**config.mk**
```make
export PLATFORM = asap7
export DESIGN_NAME = gated_astable_square_oscillator
export DESIGN_NICKNAME = d
export VERILOG_FILES = /design/src/rtl/gated_astable_square_oscillator.sv
export SDC_FILE = /design/constraint.sdc
export NUM_CORES = 1
export LEC_CHECK = 0
export ABC_AREA = 1
export BUFFER_PORTS_ARGS = -buffer_cell BUFx3_ASAP7_75t_R
export CORE_MARGIN = 1.5
export CORE_UTILIZATION = 35
export CORNER = WC
export DETAILED_ROUTE_END_ITERATION = 10
export SLEW_MARGIN = 20
export SYNTH_ARGS = -nofsm -noshare
export SYNTH_HDL_FRONTEND = slang
export SYNTH_SLANG_ARGS = --single-unit
```
**constraint.sdc**
```tcl
# times in ps, capacitances in fF
create_clock -name clk -period 1105 [get_ports clk]
set_input_delay 55.25 -clock clk [delete_from_list [all_inputs] [get_ports clk]]
set_output_delay 55.25 -clock clk [all_outputs]
set_load 1 [all_outputs]
```
**src/rtl/gated_astable_square_oscillator.sv**
```systemverilog
// Gated astable square-wave oscillator with programmable high/low phase
// lengths, gate-to-idle control and a slew-limited signed 16-bit output.
//
// Ports:
//   clk, I_RST        system clock, asynchronous active-high reset
//   audio_clk_en      sample strobe; out only moves on this strobe
//   gate              1 = oscillate, 0 = return to idle (low)
//   high_cycles       requested high-phase length in clk cycles
//   low_cycles        requested low-phase length in clk cycles
//   load              capture high_cycles/low_cycles into pending registers
//   fm_offset         signed phase-length offset (SQWAVE_FM_EN builds only)
//   raw_out           unfiltered square level
//   cycle_done        one-cycle pulse on the last clock of each low phase
//   out               slew-limited audio sample
//
// Optional build macro: SQWAVE_FM_EN adds fm_offset, which is added to
// each phase length at reload and saturated to [1, 2^COUNTER_WIDTH-1].

module gated_astable_square_oscillator #(
    parameter int unsigned        COUNTER_WIDTH       = 32,
    parameter int unsigned        DEFAULT_HIGH_CYCLES = 520833,
    parameter int unsigned        DEFAULT_LOW_CYCLES  = 520833,
    parameter logic signed [15:0] HIGH_LEVEL          = 16'sd16384,
    parameter logic signed [15:0] LOW_LEVEL           = 16'sd0,
    parameter int unsigned        SLEW_STEP           = 2048
) (
    input  logic                            clk,
    input  logic                            I_RST,
    input  logic                            audio_clk_en,
    input  logic                            gate,
    input  logic [COUNTER_WIDTH-1:0]        high_cycles,
    input  logic [COUNTER_WIDTH-1:0]        low_cycles,
    input  logic                            load,
`ifdef SQWAVE_FM_EN
    input  logic signed [COUNTER_WIDTH-1:0] fm_offset,
`endif
    output logic                            raw_out,
    output logic                            cycle_done,
    output logic signed [15:0]              out
);

    localparam int W = COUNTER_WIDTH;
    localparam logic [W-1:0] DEF_HI = W'(DEFAULT_HIGH_CYCLES);
    localparam logic [W-1:0] DEF_LO = W'(DEFAULT_LOW_CYCLES);
    localparam logic signed [16:0] STEP = 17'(SLEW_STEP);

    typedef enum logic [1:0] {
        S_IDLE,
        S_HIGH,
        S_LOW
    } state_t;

    state_t r_state, w_state_nxt;
    logic [W-1:0] r_cnt, w_cnt_nxt;
    logic [W-1:0] r_pend_hi, r_pend_lo;
    logic [W-1:0] r_act_hi, r_act_lo;
    logic [W-1:0] w_act_hi_nxt, w_act_lo_nxt;
    logic         w_done;
    logic signed [15:0] r_out, w_out_nxt, w_target;
    logic signed [16:0] w_diff, w_abs, w_step;

    // Counter load value for a phase: effective length minus one, where a
    // programmed length of 0 behaves as 1.
`ifdef SQWAVE_FM_EN
    function automatic logic [W-1:0] f_reload(input logic [W-1:0] len);
        logic [W-1:0]       base;
        logic signed [W+1:0] sum;
        base = (len == '0) ? W'(1) : len;
        sum  = $signed({2'b00, base})
             + $signed({{2{fm_offset[W-1]}}, fm_offset});
        if (sum < $signed((W+2)'(1)))
            return '0;
        else if (sum > $signed({2'b00, {W{1'b1}}}))
            return {W{1'b1}} - W'(1);
        else
            return sum[W-1:0] - W'(1);
    endfunction
`else
    function automatic logic [W-1:0] f_reload(input logic [W-1:0] len);
        return (len == '0) ? '0 : len - W'(1);
    endfunction
`endif

    always_ff @(posedge clk or posedge I_RST) begin
        if (I_RST) begin
            r_state   <= S_IDLE;
            r_cnt     <= '0;
            r_pend_hi <= DEF_HI;
            r_pend_lo <= DEF_LO;
            r_act_hi  <= DEF_HI;
            r_act_lo  <= DEF_LO;
            r_out     <= LOW_LEVEL;
        end else begin
            r_state  <= w_state_nxt;
            r_cnt    <= w_cnt_nxt;
            r_act_hi <= w_act_hi_nxt;
            r_act_lo <= w_act_lo_nxt;
            if (load) begin
                r_pend_hi <= high_cycles;
                r_pend_lo <= low_cycles;
            end
            if (audio_clk_en)
                r_out <= w_out_nxt;
        end
    end

    // Both active lengths are refreshed from pending only at the start of a
    // full cycle, so a load never alters a cycle already in progress.
    always_comb begin
        w_state_nxt  = r_state;
        w_cnt_nxt    = r_cnt - W'(1);
        w_act_hi_nxt = r_act_hi;
        w_act_lo_nxt = r_act_lo;
        w_done       = 1'b0;
        if (!gate) begin
            w_state_nxt = S_IDLE;
            w_cnt_nxt   = '0;
        end else begin
            unique case (r_state)
                S_IDLE: begin
                    w_state_nxt  = S_HIGH;
                    w_act_hi_nxt = r_pend_hi;
                    w_act_lo_nxt = r_pend_lo;
                    w_cnt_nxt    = f_reload(r_pend_hi);
                end
                S_HIGH: begin
                    if (r_cnt == '0) begin
                        w_state_nxt = S_LOW;
                        w_cnt_nxt   = f_reload(r_act_lo);
                    end
                end
                S_LOW: begin
                    if (r_cnt == '0) begin
                        w_state_nxt  = S_HIGH;
                        w_act_hi_nxt = r_pend_hi;
                        w_act_lo_nxt = r_pend_lo;
                        w_cnt_nxt    = f_reload(r_pend_hi);
                        w_done       = 1'b1;
                    end
                end
                default: begin
                    w_state_nxt = S_IDLE;
                    w_cnt_nxt   = '0;
                end
            endcase
        end
    end

    // Slew limiter: diff is formed in 17 bits so the full signed 16-bit
    // span cannot overflow; a single step never passes the target because
    // stepping only happens when |diff| exceeds the step.
    always_comb begin
        w_target  = (r_state == S_HIGH) ? HIGH_LEVEL : LOW_LEVEL;
        w_diff    = $signed({w_target[15], w_target})
                  - $signed({r_out[15], r_out});
        w_abs     = w_diff[16] ? -w_diff : w_diff;
        w_step    = w_diff[16] ? $signed({r_out[15], r_out}) - STEP
                               : $signed({r_out[15], r_out}) + STEP;
        w_out_nxt = w_target;
        if (SLEW_STEP != 0 && w_abs > STEP)
            w_out_nxt = w_step[15:0];
    end

    assign raw_out    = (r_state == S_HIGH);
    assign cycle_done = w_done;
    assign out        = r_out;

endmodule

```
Word level (Yosys, flattened, before mapping)
Cells that the tools add are included.
{"block": "classes", "addsub": 7, "n_lt_le_gt_ge": 1, "eq_ne": 5, "mux": 19, "n_reduce_logical": 7}
{"op": "two-way mux 32 bit", "count": 6}
{"op": "zero test 32 bit", "count": 3}
{"op": "case mux 32 bit (3 select lines)", "count": 1}
{"op": "subtractor 32 x 1 -> 32 bit, second input constant", "count": 3}
{"op": "case mux 32 bit (2 select lines)", "count": 1}
{"op": "two-way mux 16 bit", "count": 2}
{"op": "> comparator 17 x 13 -> 1 bit, second input constant", "count": 1}
{"op": "two-way mux 17 bit", "count": 1}
{"op": "negator 17 bit", "count": 1}
{"op": "subtractor 16 x 16 -> 17 bit", "count": 1}
{"op": "adder 16 x 13 -> 16 bit, second input constant", "count": 1}
{"op": "subtractor 16 x 13 -> 16 bit, second input constant", "count": 1}
{"op": "two-way mux 15 bit", "count": 1}
{"op": "two-way mux 2 bit", "count": 3}
{"op": "case mux 2 bit (3 select lines)", "count": 1}
{"op": "two-way mux 1 bit", "count": 3}
{"op": "!= test 3 x 2 -> 1 bit, second input constant", "count": 1}
{"op": "!= test 3 bit, second input constant", "count": 1}
{"op": "AND reduction 3 bit", "count": 1}
{"op": "equality test 2 x 1 -> 1 bit, second input constant", "count": 1}
{"op": "equality test 2 bit, second input constant", "count": 1}
{"op": "zero test 2 bit", "count": 1}
{"op": "!= test 2 bit, second input constant", "count": 1}
{"op": "AND reduction 2 bit", "count": 1}
{"op": "nonzero test 2 bit", "count": 1}
{"block": "totals", "regBits": 146, "in_bits": 69, "out_inout_bits": 18, "elab_cells": 45}

Logic depth before layout (Yosys ltp)
Gate-level depths: netlist of the first run.
{"block": "depth", "word_depth": 7, "ltp_mapped": 12, "ltp_nobuf": 10}

Least setup slack after synthesis of the first run
Ideal clock, no wire load.
{"block": "synth_path", "kind": "register -> register", "start": "register r_pend_hi[0]", "end": "register r_cnt[16]", "setup_time_ps": 39.1, "t_arrival_ps": 468.7, "required_time_ps": 1065.9, "path_slack_ps": 597.1, "stages_incl_launch_ff": 11, "path_buffers": 1, "period_less_slack_ps": 507.9, "path_cell_list": "DFFASRHQNx1 -> NAND2x2 -> NOR2x2 -> NAND2x2 -> NOR2x2 -> AOI21x1 -> NAND2x2 -> INVx3 -> BUFx6f -> OAI21x1 -> AOI21x1"}
{"block": "synth_between", "elab_chain_cells": 5, "word_cells_on_any_way": 6, "cone_classes": "add/sub (1); mux (4); reduce/logical (1)"}
{"element": "start: declaration", "line_no": "55", "source": "logic [W-1:0] r_pend_hi, r_pend_lo;"}
{"element": "start signal: assignment", "line_no": "99", "source": "r_pend_hi <= high_cycles;"}
{"element": "subtractor 32 x 1 -> 32 bit / zero test 32 bit (equally long branches)", "line_no": "80", "source": "return (len == '0) ? '0 : len - W'(1);"}
{"element": "two-way mux 32 bit (*)", "line_no": "80"}
{"element": "two-way mux 32 bit", "line_no": "133", "source": "if (r_cnt == '0) begin"}
{"element": "case mux 32 bit (3 select lines) (*)", "line_no": "119", "source": "unique case (r_state)"}
{"element": "two-way mux 32 bit (*)", "line_no": "115", "source": "if (!gate) begin"}
{"element": "named net w_cnt_nxt[16]", "line_no": "54", "source": "logic [W-1:0] r_cnt, w_cnt_nxt;"}
{"element": "end signal: assignment", "line_no": "95", "source": "r_cnt <= w_cnt_nxt;"}
{"element": "end: declaration", "line_no": "54"}
The timed path passes the listed nets; every way through them passes the cells marked *.
A chain may end at the register's enable or synchronous reset.

Worst setup path in the final report of the first run
{"block": "layout_path", "start": "register r_cnt[16]", "end": "register r_cnt[18]"}
{"block": "layout_between", "elab_chain_cells": 4, "word_cells_on_any_way": 6, "cone_classes": "add/sub (1); mux (4); reduce/logical (1)"}
{"element": "subtractor 32 x 1 -> 32 bit / zero test 32 bit (equally long branches)", "line_no": "111, 127, 133"}
{"element": "two-way mux 32 bit (on tied branches)", "line_no": "133, 127"}
{"element": "case mux 32 bit (3 select lines) (*)", "line_no": "119"}
{"element": "two-way mux 32 bit (*)", "line_no": "115"}
{"element": "named net w_cnt_nxt[18]", "line_no": "54"}
Marks and branches as above.

==> run summary, run 1 <==
STA
-------------------------------------------------------------------------------------
Worst-Margin Slew                                                              242 ps
Setup TNS Final                                                                  0 ps
Max-slew headroom                                                               24.2%
Number of hold-slack violations in the final timing report                          0
Clock tree skew after final layout                                            7.32 ps
Final setup viols                                                                   0
Unrepaired setup endpoints after global routing                                 false
Post-route minimum period                                                      660 ps
Final Max Tran Viols                                                                0
Fin Hold WS                                                                   7.96 ps
Tcrit/Tclk final                                                                59.8%
Top achievable clock speed                                                   1510 MHz
Final worst setup slack                                                        445 ps

PWR
-------------------------------------------------------------------------------------
Clock group share of total power                                                18.4%
Internal Dissipation                                                         0.337 mW
Part of the power in combinational logic                                        52.4%
Static power due to leakage                                                   1570 nW
Net switching share of the total power                                          45.3%
Max VDD drop                                                                  1.25 mV
P_sw                                                                         0.280 mW
Share of power burned in registers                                              29.2%
Pwr/cell area                                                            3630 nW/um^2

PLACE
-------------------------------------------------------------------------------------
Detailed placement HPWL                                                       2270 um
Placer congestion estimate                                                      0.562
I/O Buffers                                                                        75
Pre-CTS setup slack                                                            456 ps
Cell Count Post-Placement                                                        1348

ROUTE
-------------------------------------------------------------------------------------
Detailed Routing Iterations Pass 1                                                  3
WL M4                                                                          155 um
Starting DRC count in detailed routing                                            169
Total length of routed M3 wires                                               1500 um
Number of vias after detailed routing                                            9836
DR WL/cell                                                                    1.89 um
WL M2                                                                         1230 um
Count of unresolved DRC violations after routing                                    0
Number of nets still failing antenna checks after routing                           0
Ratio of routed vias to standard cells                                           6.24
Final wirelength                                                              2980 um

WORST SETUP PATH
-------------------------------------------------------------------------------------
CP startpoint kind                                                           register
Critical path's slowest cell                                              DFFASRHQNx1
Worst reg2reg startpoint                                                 r_cnt[16]$_DFF_PP0_
Endpoint arrival time on the critical path                                     753 ps
Type of the setup path with the least slack                                reg -> reg
Timing startpoint of the critical path                                   r_cnt[16]$_DFF_PP0_
Highest fanout seen on the critical path                                           26
Sequence of cells on the critical path                                   NAND2x2, NOR2x1, NAND2x1, NOR2x1, AOI21x1, BUFx2, INVx1, AOI21x1, NOR2x1, AOI21x1
Max stage delay on crit path                                                   126 ps
Data required time of the critical path                                       1197 ps
Critical Path Sink Type                                                      register

CLOCKING
-------------------------------------------------------------------------------------
Root buffer cell                                                                BUFx4
Clock tree sinks                                                                  135
Clock-pin slew of the registers on the worst-case setup and hold paths          24 ps
Worst-case clock buffer depth                                                       2
Clock tree from TritonCTS                                                       built
Number of CTS-inserted buffers                                                     17
Source-to-sink clock delay at the later pin of the worst-skew pair             129 ps
CTS H-tree lvls                                                                     4

JOB
-------------------------------------------------------------------------------------
Max Cap Viol                                                                        0

LOGIC SYNTHESIS
-------------------------------------------------------------------------------------
Cell accounting for the most synthesized area                             DFFASRHQNx1
#FFs+latches synth                                                                135
Top cells by area in the synthesized netlist                             DFFASRHQNx1 (37%), NOR2x1 (13%), NAND2x1 (10%)
Average instance area after synthesis                                      0.134 um^2
Mapped Cells                                                                     1024
Fraction of synthesized cell area taken by the top area cell type               37.4%
Count of distinct cell types in the synthesized netlist                            33
Area of the mapped netlist                                                   137 um^2
Fraction of the yosys area taken by sequential cells                            37.4%
Warning count from the yosys run                                                    1

DIE
-------------------------------------------------------------------------------------
Total die area                                                               518 um^2
Number of rows created at floorplan                                                72
Starting utilization of the core area                                           35.7%
Die height                                                                    22.8 um
Core region area                                                             383 um^2
Die X-Extent                                                                  22.8 um
Num ports                                                                          87

GLOBAL ROUTING
-------------------------------------------------------------------------------------
Via count of the first global-routing pass                                       9477
Wire length of the first global-routing pass                                  4730 um
Global Route Usage Sum                                                          7.19%
Pin count of the biggest net entering global routing                               66
Overflow left after global routing                                                  0

RUN STATUS
-------------------------------------------------------------------------------------
Outcome                                                                  finished clean

LAYOUT
-------------------------------------------------------------------------------------
Area growth from synthesis to layout                                            24.6%
Antenna diodes                                                                      0
Total of fill cells in the finished design                                       2027
Final std cells w/o fill                                                         1577
Total number of nets in the final design                                         1490
Layout cell share with drive strength beyond 1                                  29.6%

WORST HOLD PATH
-------------------------------------------------------------------------------------
Hold Path Class                                                             in -> reg
Min-delay src                                                            high_cycles[17]

## per-layer routing
layer	GRT usage (%)	vias to the layer above	part of all wire, %
M6	0	0	0
M4	1.70	76	5.2
M5	1.96	0	3.1
M2	16.3	5513	41
M7	0	-	0
M3	14.9	327	50
M1	-	3920	-
## metrics by stage
| step | total power, mW | util [%] | cell area (um^2) |
|---|---|---|---|
| 6_report | 0.618 | 44.5 | 170 |
| 3_5_place_dp | 0.494 | 39.3 | 151 |
| 5_1_grt | 0.645 | 44.5 | 170 |
| 2_1_floorplan | 0.454 | - | 143 |
| 3_3_place_gp | 0.493 | 39.3 | 151 |
| 4_1_cts | 0.617 | 43.8 | 168 |
## registers in the layout (all words and copies together) (netlist names)
signal and count:
r_act_lo 32, r_cnt 32, r_pend_hi 32, r_pend_lo 32, out 5, r_state 2
## placed cells by master (no fill, tap or decap), drive strengths merged, types with 25 or more instances in the layout
cell type,Yosys,final
NOR2,208,208
AND2,28,28
BUF,45,299
XOR2,31,31
INV,80,91
AO21,113,113
TIEHI,1,135
NAND2,172,172
DFFASRHQN,135,135
OAI21,25,25
AOI21,71,71
## logic make-up (layout without fill, tap and decap cells)
kind of cell | count (synthesis) | after routing | synth area share (%)
flip-flops | 135 | 135 | 37.4
buffers and inverters | 125 | 390 | 5.43
other | 2 | 146 | 0.0640
AND/OR/NAND/NOR | 478 | 478 | 33.4
adder cells (fa/ha/maj) | 2 | 2 | 0.245
XOR/XNOR | 50 | 50 | 5.86
AO/OA/AOI/OAI | 232 | 232 | 17.6
## what timing repair did
item,4_1_cts,5_1_grt
endpoints found under the hold margin,120,29
setup buffers,0,0
hold buffers,166,29
resized for setup,0,0
## critical path: cells and delay by family (launching register included)
family                 cells  cell delay, ps
AOI/OAI and AO/OA          3              87
buffers and inverters      2             226
DFF                        1             126
and+or+nand+nor            5             182
## cell usage after synthesis
cell type    count
NOR2x1         202
NAND2x1        161
DFFASRHQNx1    135
AO21x1         113
INVx1           76
AOI21x1         71
BUFx2           33
XOR2x2          31
AND2x2          28
OAI21x1         25
XNOR2x2         19
NAND3x1         18
NOR3x1          17
AND3x1          16
AOI22x1         14
NAND2x2         11
OR3x1            9
OA21x2           8
BUFx6f           6
NOR2x2           6
BUFx3            5
AND4x1           4
OR2x2            3
INVx2            2
INVx3            2
OR4x1            2
AO22x1           1
BUFx4f           1
FAx1             1
MAJx2            1
NAND3x2          1
TIEHIx1          1
TIELOx1          1
## power groups by stage
stage / sequential (mW) / combinational, mW / clock [mW]
3_5_place_dp: 0.183 / 0.311 / 0
5_1_grt: 0.184 / 0.342 / 0.120
2_1_floorplan: 0.175 / 0.280 / 0
3_3_place_gp: 0.182 / 0.310 / 0
4_1_cts: 0.181 / 0.321 / 0.116
6_report: 0.181 / 0.324 / 0.114
## path summary, 6_finish.rpt
path | endpoint | slack [ps] | cells after the start
min in group asynchronous | r_pend_hi[5]$_DFFE_PP0P_ | 13 | 4
min reg2reg | r_act_lo[26]$_DFFE_PP0P_ | 78 | 1
max | r_cnt[18]$_DFF_PP0_ | 445 | 10
min | r_pend_hi[17]$_DFFE_PP1P_ | 8 | 4
max reg2reg | r_cnt[18]$_DFF_PP0_ | 445 | 10
max in group asynchronous | r_pend_lo[17]$_DFFE_PP1P_ | 836 | 5
## cell type report
cell class,instances,area (um^2),area share [%]
repair buffers,278,21.9,12.8
well taps,144,4.20,2.46
inverters,80,3.65,2.14
flip-flops and latches,135,51.2,30.0
clock inverters,11,1.11,0.650
multi-input cells,762,78.1,45.8
tie cells,146,6.39,3.75
clock buffers,21,3.99,2.34
Note: power is estimated with default switching activity, not from simulation.
==> inputs of run 2 (changes only) <==
clock period = 690 ps   (was 1105 ps; I/O delays follow)
==> run summary, run 2 (synthesis results as in run 1) <==
STA
-------------------------------------------------------------------------------------
Clock tree skew after final layout                                            8.44 ps   +1.11 ps
Final setup viols                                                                   0   unchanged
Tcrit/Tclk final                                                                87.6%   +28 points
Setup TNS Final                                                                  0 ps   unchanged
Final Max Tran Viols                                                                0   unchanged
Max-slew headroom                                                               31.2%   +7.0 points
Number of hold-slack violations in the final timing report                          0   unchanged
Top achievable clock speed                                                   1650 MHz   +9.2%
Post-route minimum period                                                      605 ps   -55.8 ps
Worst-Margin Slew                                                              220 ps   -22.4 ps
Unrepaired setup endpoints after global routing                                 false

CLOCKING
-------------------------------------------------------------------------------------
Source-to-sink clock delay at the later pin of the worst-skew pair             129 ps   about the same
Worst-case clock buffer depth                                                       2   unchanged
Root buffer cell                                                                BUFx4
CTS H-tree lvls                                                                     4   unchanged
Number of CTS-inserted buffers                                                     17   unchanged
Clock tree from TritonCTS                                                       built
Clock tree sinks                                                                  135   unchanged
Clock-pin slew of the registers on the worst-case setup and hold paths          25 ps   about the same
Post-CTS Setup Repair Bufs                                                          0   unchanged

ROUTE
-------------------------------------------------------------------------------------
Final wirelength                                                              3050 um   +2.2%
Starting DRC count in detailed routing                                            214   +27%
Count of unresolved DRC violations after routing                                    0   unchanged
WL M4                                                                          169 um   +9.0%
DR WL/cell                                                                    1.91 um   +1.1%
Ratio of routed vias to standard cells                                           6.22   -0.29%
Number of nets still failing antenna checks after routing                           0   unchanged
WL M2                                                                         1250 um   +1.3%
Total length of routed M3 wires                                               1530 um   +2.0%
Number of vias after detailed routing                                            9919   +0.84%
Detailed Routing Iterations Pass 1                                                  3   unchanged

DIE
-------------------------------------------------------------------------------------
Die X-Extent                                                                  22.8 um   unchanged
Core region area                                                             383 um^2   unchanged
Die height                                                                    22.8 um   unchanged
Total die area                                                               518 um^2   unchanged
Starting utilization of the core area                                           35.7%   unchanged
Number of rows created at floorplan                                                72   unchanged
Num ports                                                                          87   unchanged

PLACE
-------------------------------------------------------------------------------------
Placer congestion estimate                                                      0.564   +0.25%
I/O Buffers                                                                        75   unchanged
Detailed placement HPWL                                                       2290 um   +0.90%

PWR
-------------------------------------------------------------------------------------
Internal Dissipation                                                         0.540 mW   +60%
Static power due to leakage                                                   1590 nW   +1.2%
Share of power burned in registers                                              29.1%   about the same
Power after layout                                                           0.993 mW   +61%
Pwr/cell area                                                            5770 nW/um^2   +59%
Clock group share of total power                                                18.4%   about the same
Max VDD drop                                                                  2.07 mV   +66%
Net switching share of the total power                                          45.5%   +0.14 points
P_sw                                                                         0.452 mW   +61%
Part of the power in combinational logic                                        52.5%   about the same

RUN STATUS
-------------------------------------------------------------------------------------
Outcome                                                                  finished clean

GLOBAL ROUTING
-------------------------------------------------------------------------------------
Via count of the first global-routing pass                                       9637   +1.7%
Global Route Usage Sum                                                          7.37%   +0.18 points
Pin count of the biggest net entering global routing                               66   unchanged
Overflow left after global routing                                                  0   unchanged
Wire length of the first global-routing pass                                  4830 um   +2.2%

LAYOUT
-------------------------------------------------------------------------------------
Layout cell share with drive strength beyond 1                                  30.5%   +0.87 points
Most common cell after layout, fill and taps aside                              BUFx2
Highest-count cells in the layout ignoring fill and taps                 BUFx2 (216), NOR2x1 (202), NAND2x1 (161)
Total number of nets in the final design                                         1508   +1.2%
Area growth from synthesis to layout                                            25.8%
Sequential standard cell area                                               51.2 um^2   unchanged
Total of fill cells in the finished design                                       2012   -0.74%
Area taken by multi-input logic gates                                       78.1 um^2   unchanged
Antenna diodes                                                                      0   unchanged

JOB
-------------------------------------------------------------------------------------
Max Cap Viol                                                                        0   unchanged

WORST HOLD PATH
-------------------------------------------------------------------------------------
Hold Path Class                                                             in -> reg

WORST SETUP PATH
-------------------------------------------------------------------------------------
CP startpoint kind                                                           register
Critical path's slowest cell                                              DFFASRHQNx1
Sequence of cells on the critical path                                   NAND2x2, NOR2x1, NAND2x2, NOR2x1, NAND2x1, NAND3x2, INVx2, BUFx3, AOI21x1, AOI21x1
Crit path buffers/inverters                                                         2   unchanged
Family with the most delay on the worst path                             simple AND/OR/NAND/NOR gates
Highest fanout seen on the critical path                                           22   -15%
Data required time of the critical path                                        778 ps   -419 ps
Type of the setup path with the least slack                                reg -> reg
Critical Path Sink Type                                                      register
Max stage delay on crit path                                                   120 ps   -5 ps
Endpoint arrival time on the critical path                                     692 ps   -60 ps

[run 2: changes by cell type in the layout (fill, tap and decap cells not counted)]
cell          change
BUFx12f           -2
INVx3             +3
BUFx8             -1
BUFx5             -1
CKINVDCx5p33      +2
BUFx10            +1
INVx4             -3
INVx5             -2
BUFx2            +18
BUFx6f            +3
[run 2: timing repair]
| item | in CTS | in global routing |
|---|---|---|
| endpoints found under the setup margin | 0 | 0 |
| hold endpoints to repair | 139 | 4 |
| hold buffers | 202 | 4 |
[run 2: path summary, 6_finish.rpt]
path                                                from                  endpoint  slack [ps]  cells past startpoint
min in group asynchronous                          I_RST  r_pend_lo[0]$_DFFE_PP1P_          30                      6
worst min-delay path                                gate       r_cnt[20]$_DFF_PP0_           7                      4
worst min register to register  r_pend_lo[4]$_DFFE_PP0P_   r_act_lo[4]$_DFFE_PP0P_          80                      1
max in group asynchronous                          I_RST  r_act_lo[17]$_DFFE_PP1P_         488                      7
worst max-delay path             r_act_lo[0]$_DFFE_PP1P_       r_cnt[28]$_DFF_PP0_          85                     10
worst max register to register   r_act_lo[0]$_DFFE_PP1P_       r_cnt[28]$_DFF_PP0_          85                     10
[run 2: routing by layer]
| layer | up-vias | global-route usage, % | share of wire (%) |
|---|---|---|---|
| M2 | 5552 | 17.0 | 41 |
| M3 | 331 | 15.1 | 50 |
| M7 | - | 0 | 0 |
| M4 | 80 | 1.48 | 5.5 |
| M6 | 0 | 0 | 0 |
| M5 | 0 | 2.20 | 3.3 |
| M1 | 3956 | - | - |
[run 2: cell type report]
class | count | area share, %
multi-input cells | 762 | 45.4
flip-flops and latches | 135 | 29.8
repair buffers | 296 | 13.4
tie cells | 146 | 3.71
well taps | 144 | 2.44
clock buffers | 21 | 2.34
inverters | 80 | 2.14
clock inverters | 11 | 0.856
[run 2: through the flow]
stage	hold WS (ps)	cell area, um^2	cells	setup WS (ps)	util [%]
after floorplan	44.4	143	1168	182	-
after global placement	67.2	151	1357	97.5	39.5
after detailed placement	67.5	151	1357	97.5	39.5
after CTS	0.0177	172	1591	91.0	44.8
after global routing	0.371	172	1595	64.2	44.9
final	7.44	172	1595	85.4	44.9
[run 2: worst register-to-register path, stage by stage (launching register included)]
cell and delay [ps]:
DFFASRHQNx1 120, NAND2x2 44, NOR2x1 46, NAND2x2 46
NOR2x1 45, NAND2x1 54, NAND3x2 43, INVx2 18
BUFx3 80, AOI21x1 45, AOI21x1 24
[run 2: power by group through the flow]
| stage | sequential (mW) | clock [mW] | combinational (mW) |
|---|---|---|---|
| 3_3_place_gp | 0.291 | 0 | 0.500 |
| 5_1_grt | 0.294 | 0.192 | 0.549 |
| 4_1_cts | 0.289 | 0.186 | 0.522 |
| 2_1_floorplan | 0.279 | 0 | 0.447 |
| 3_5_place_dp | 0.292 | 0 | 0.501 |
| 6_report | 0.289 | 0.183 | 0.521 |
==> inputs of run 3 (changes only) <==
CORE_UTILIZATION = 61   (was 35)
CTS_CLUSTER_SIZE = 25   (was default)
PLACE_DENSITY = 0.83   (was default)
==> run summary, run 3 (synthesis results as in run 1) <==
RUN STATUS
-------------------------------------------------------------------------------------
Outcome                                                                  finished clean

PWR
-------------------------------------------------------------------------------------
Internal Dissipation                                                         0.530 mW   -1.8%
Net switching share of the total power                                          46.3%   +0.83 points
P_sw                                                                         0.459 mW   +1.6%
Max VDD drop                                                                  2.78 mV   +34%
Pwr/cell area                                                            5820 nW/um^2   +0.74%
Share of power burned in registers                                              29.3%   +0.2 points
Clock group share of total power                                                18.2%   -0.2 points
Static power due to leakage                                                   1570 nW   -0.77%
Part of the power in combinational logic                                        52.5%   about the same

CLOCKING
-------------------------------------------------------------------------------------
Worst-case clock buffer depth                                                       2   unchanged
Clock tree sinks                                                                  135   unchanged
Number of CTS-inserted buffers                                                     17   unchanged
Post-cts hold buffer count                                                        200   -0.99%
Root buffer cell                                                                BUFx4
Post-cts resize count                                                               0
CTS H-tree lvls                                                                     4   unchanged
Source-to-sink clock delay at the later pin of the worst-skew pair             126 ps   -2 ps
Clock-pin slew of the registers on the worst-case setup and hold paths          26 ps   about the same
Clock tree from TritonCTS                                                       built
Post-CTS Setup Repair Bufs                                                          0   unchanged

STA
-------------------------------------------------------------------------------------
Clock tree skew after final layout                                            9.29 ps   +0.855 ps
Top achievable clock speed                                                   1690 MHz   +2.2%
Fin Hold WS                                                                   11.4 ps   +4.00 ps
Number of hold-slack violations in the final timing report                          0   unchanged
Max-slew headroom                                                               28.9%   -2.3 points
Post-route minimum period                                                      592 ps   -12.8 ps
Final Max Tran Viols                                                                0   unchanged
Tcrit/Tclk final                                                                85.8%   -1.9 points
Final setup viols                                                                   0   unchanged
Setup TNS Final                                                                  0 ps   unchanged
Worst-Margin Slew                                                              227 ps   +7.46 ps
Unrepaired setup endpoints after global routing                                 false

GLOBAL ROUTING
-------------------------------------------------------------------------------------
Via count of the first global-routing pass                                       9759   +1.3%
Global Route Usage Sum                                                          11.3%   +3.9 points
Wire length of the first global-routing pass                                  4780 um   -1.1%
Pin count of the biggest net entering global routing                               77   +17%
Overflow left after global routing                                                  0   unchanged

ROUTE
-------------------------------------------------------------------------------------
DR WL/cell                                                                    1.91 um   -0.13%
Starting DRC count in detailed routing                                            237   +11%
Final wirelength                                                              2970 um   -2.8%
Number of nets still failing antenna checks after routing                           0   unchanged
Detailed Routing Iterations Pass 1                                                  4   +1
Number of vias after detailed routing                                           10300   +3.9%
Count of unresolved DRC violations after routing                                    0   unchanged
Ratio of routed vias to standard cells                                           6.64   +6.7%

WORST SETUP PATH
-------------------------------------------------------------------------------------
Critical path's slowest cell                                              DFFASRHQNx1
Family with the most delay on the worst path                             simple AND/OR/NAND/NOR gates
Highest fanout seen on the critical path                                           22   unchanged
Endpoint arrival time on the critical path                                     677 ps   -15 ps
Crit path buffers/inverters                                                         2   unchanged
Critical Path Sink Type                                                      register
Max stage delay on crit path                                                   119 ps   about the same
Sequence of cells on the critical path                                   NAND2x2, NOR2x1, NAND2x2, NOR2x1, NAND2x1, NAND3x2, INVx2, BUFx3, AOI22x1, AOI21x1
Type of the setup path with the least slack                                reg -> reg
CP startpoint kind                                                           register
Data required time of the critical path                                        775 ps   -2 ps

DIE
-------------------------------------------------------------------------------------
Num ports                                                                          87   unchanged
Number of rows created at floorplan                                                55   -24%
Die height                                                                    18.0 um   -21%
Starting utilization of the core area                                           61.6%   +26 points
Core region area                                                             222 um^2   -42%
Total die area                                                               323 um^2   -38%
Die X-Extent                                                                  18.0 um   -21%

LAYOUT
-------------------------------------------------------------------------------------
Highest-count cells in the layout ignoring fill and taps                 BUFx2 (207), NOR2x1 (202), NAND2x1 (161)
Total number of nets in the final design                                         1500   -0.53%
Area growth from synthesis to layout                                            24.5%
Antenna diodes                                                                      0   unchanged
Most common cell after layout, fill and taps aside                              BUFx2
Layout cell share with drive strength beyond 1                                  30.1%   -0.39 points
Final std cells w/o fill                                                         1553   -2.6%
Final non-filler cell area                                                   170 um^2   -0.99%

JOB
-------------------------------------------------------------------------------------
Max Cap Viol                                                                        0   unchanged

PLACE
-------------------------------------------------------------------------------------
Placer congestion estimate                                                      0.595   +5.6%
Detailed placement HPWL                                                       2070 um   -9.5%
Cell Count Post-Placement                                                        1319   -2.8%
I/O Buffers                                                                        75   unchanged
Dpl cell area                                                                150 um^2   -0.84%

WORST HOLD PATH
-------------------------------------------------------------------------------------
Hold Path Class                                                             in -> reg

[run 3: changes by cell type in the layout (fill, tap and decap cells not counted), sizes merged]
cell and delta:
BUF -11, INV +3
[run 3: power groups by stage]
stage	logic, mW	registers, mW	clock network (mW)
5_1_grt	0.545	0.294	0.186
6_report	0.520	0.290	0.180
4_1_cts	0.516	0.289	0.180
3_5_place_dp	0.495	0.292	0
2_1_floorplan	0.447	0.279	0
3_3_place_gp	0.490	0.291	0
[run 3: path summary, 6_finish.rpt]
kind                                               start                   endpoint  slack, ps  depth (start not counted)
min in group asynchronous                          I_RST   r_pend_hi[6]$_DFFE_PP0P_         23                          5
worst min-delay path                      low_cycles[25]  r_pend_lo[25]$_DFFE_PP0P_         11                          5
worst min register to register  r_pend_lo[4]$_DFFE_PP0P_    r_act_lo[4]$_DFFE_PP0P_         81                          1
worst max-delay path             r_act_lo[0]$_DFFE_PP1P_         r_cnt[9]$_DFF_PP0_         98                         10
max in group asynchronous                          I_RST   r_act_lo[18]$_DFFE_PP1P_        452                          6
worst max register to register   r_act_lo[0]$_DFFE_PP1P_         r_cnt[9]$_DFF_PP0_         98                         10
[run 3: area by class of cell]
cell class / count / area [um^2]
Multi-Input combinational cell: 762 / 78.1
Clock inverter: 14 / 1.88
Fill cell: 1063 / 51.8
Sequential cell: 135 / 51.2
Timing Repair Buffer: 288 / 22.4
Inverter: 80 / 3.67
Tie cell: 146 / 6.39
Clock buffer: 18 / 3.54
Tap cell: 110 / 3.21
[run 3: layer usage]
layer	part of all wire (%)	GRT usage, %	wire, um	vias to the layer above
M7	0	0	0	-
M1	-	-	-	3940
M4	11	2.41	318	86
M6	0	0	0	0
M2	34	25.4	1000	5579
M3	53	24.4	1570	704
M5	2.7	2.59	80	0
[run 3: worst min-delay path: stages]
cell and delay (ps):
BUFx2 23, BUFx3 24, BUFx2 26, AO21x1 28
BUFx2 27
[run 3: per-stage QoR]
| stage | worst slack, ps | util [%] | total power, mW |
|---|---|---|---|
| 2_1_floorplan | 182 | - | 0.726 |
| 3_3_place_gp | 128 | 67.6 | 0.781 |
| 3_5_place_dp | 113 | 67.6 | 0.787 |
| 4_1_cts | 106 | 76.6 | 0.985 |
| 5_1_grt | 83.0 | 76.7 | 1.02 |
| 6_report | 98.2 | 76.7 | 0.991 |
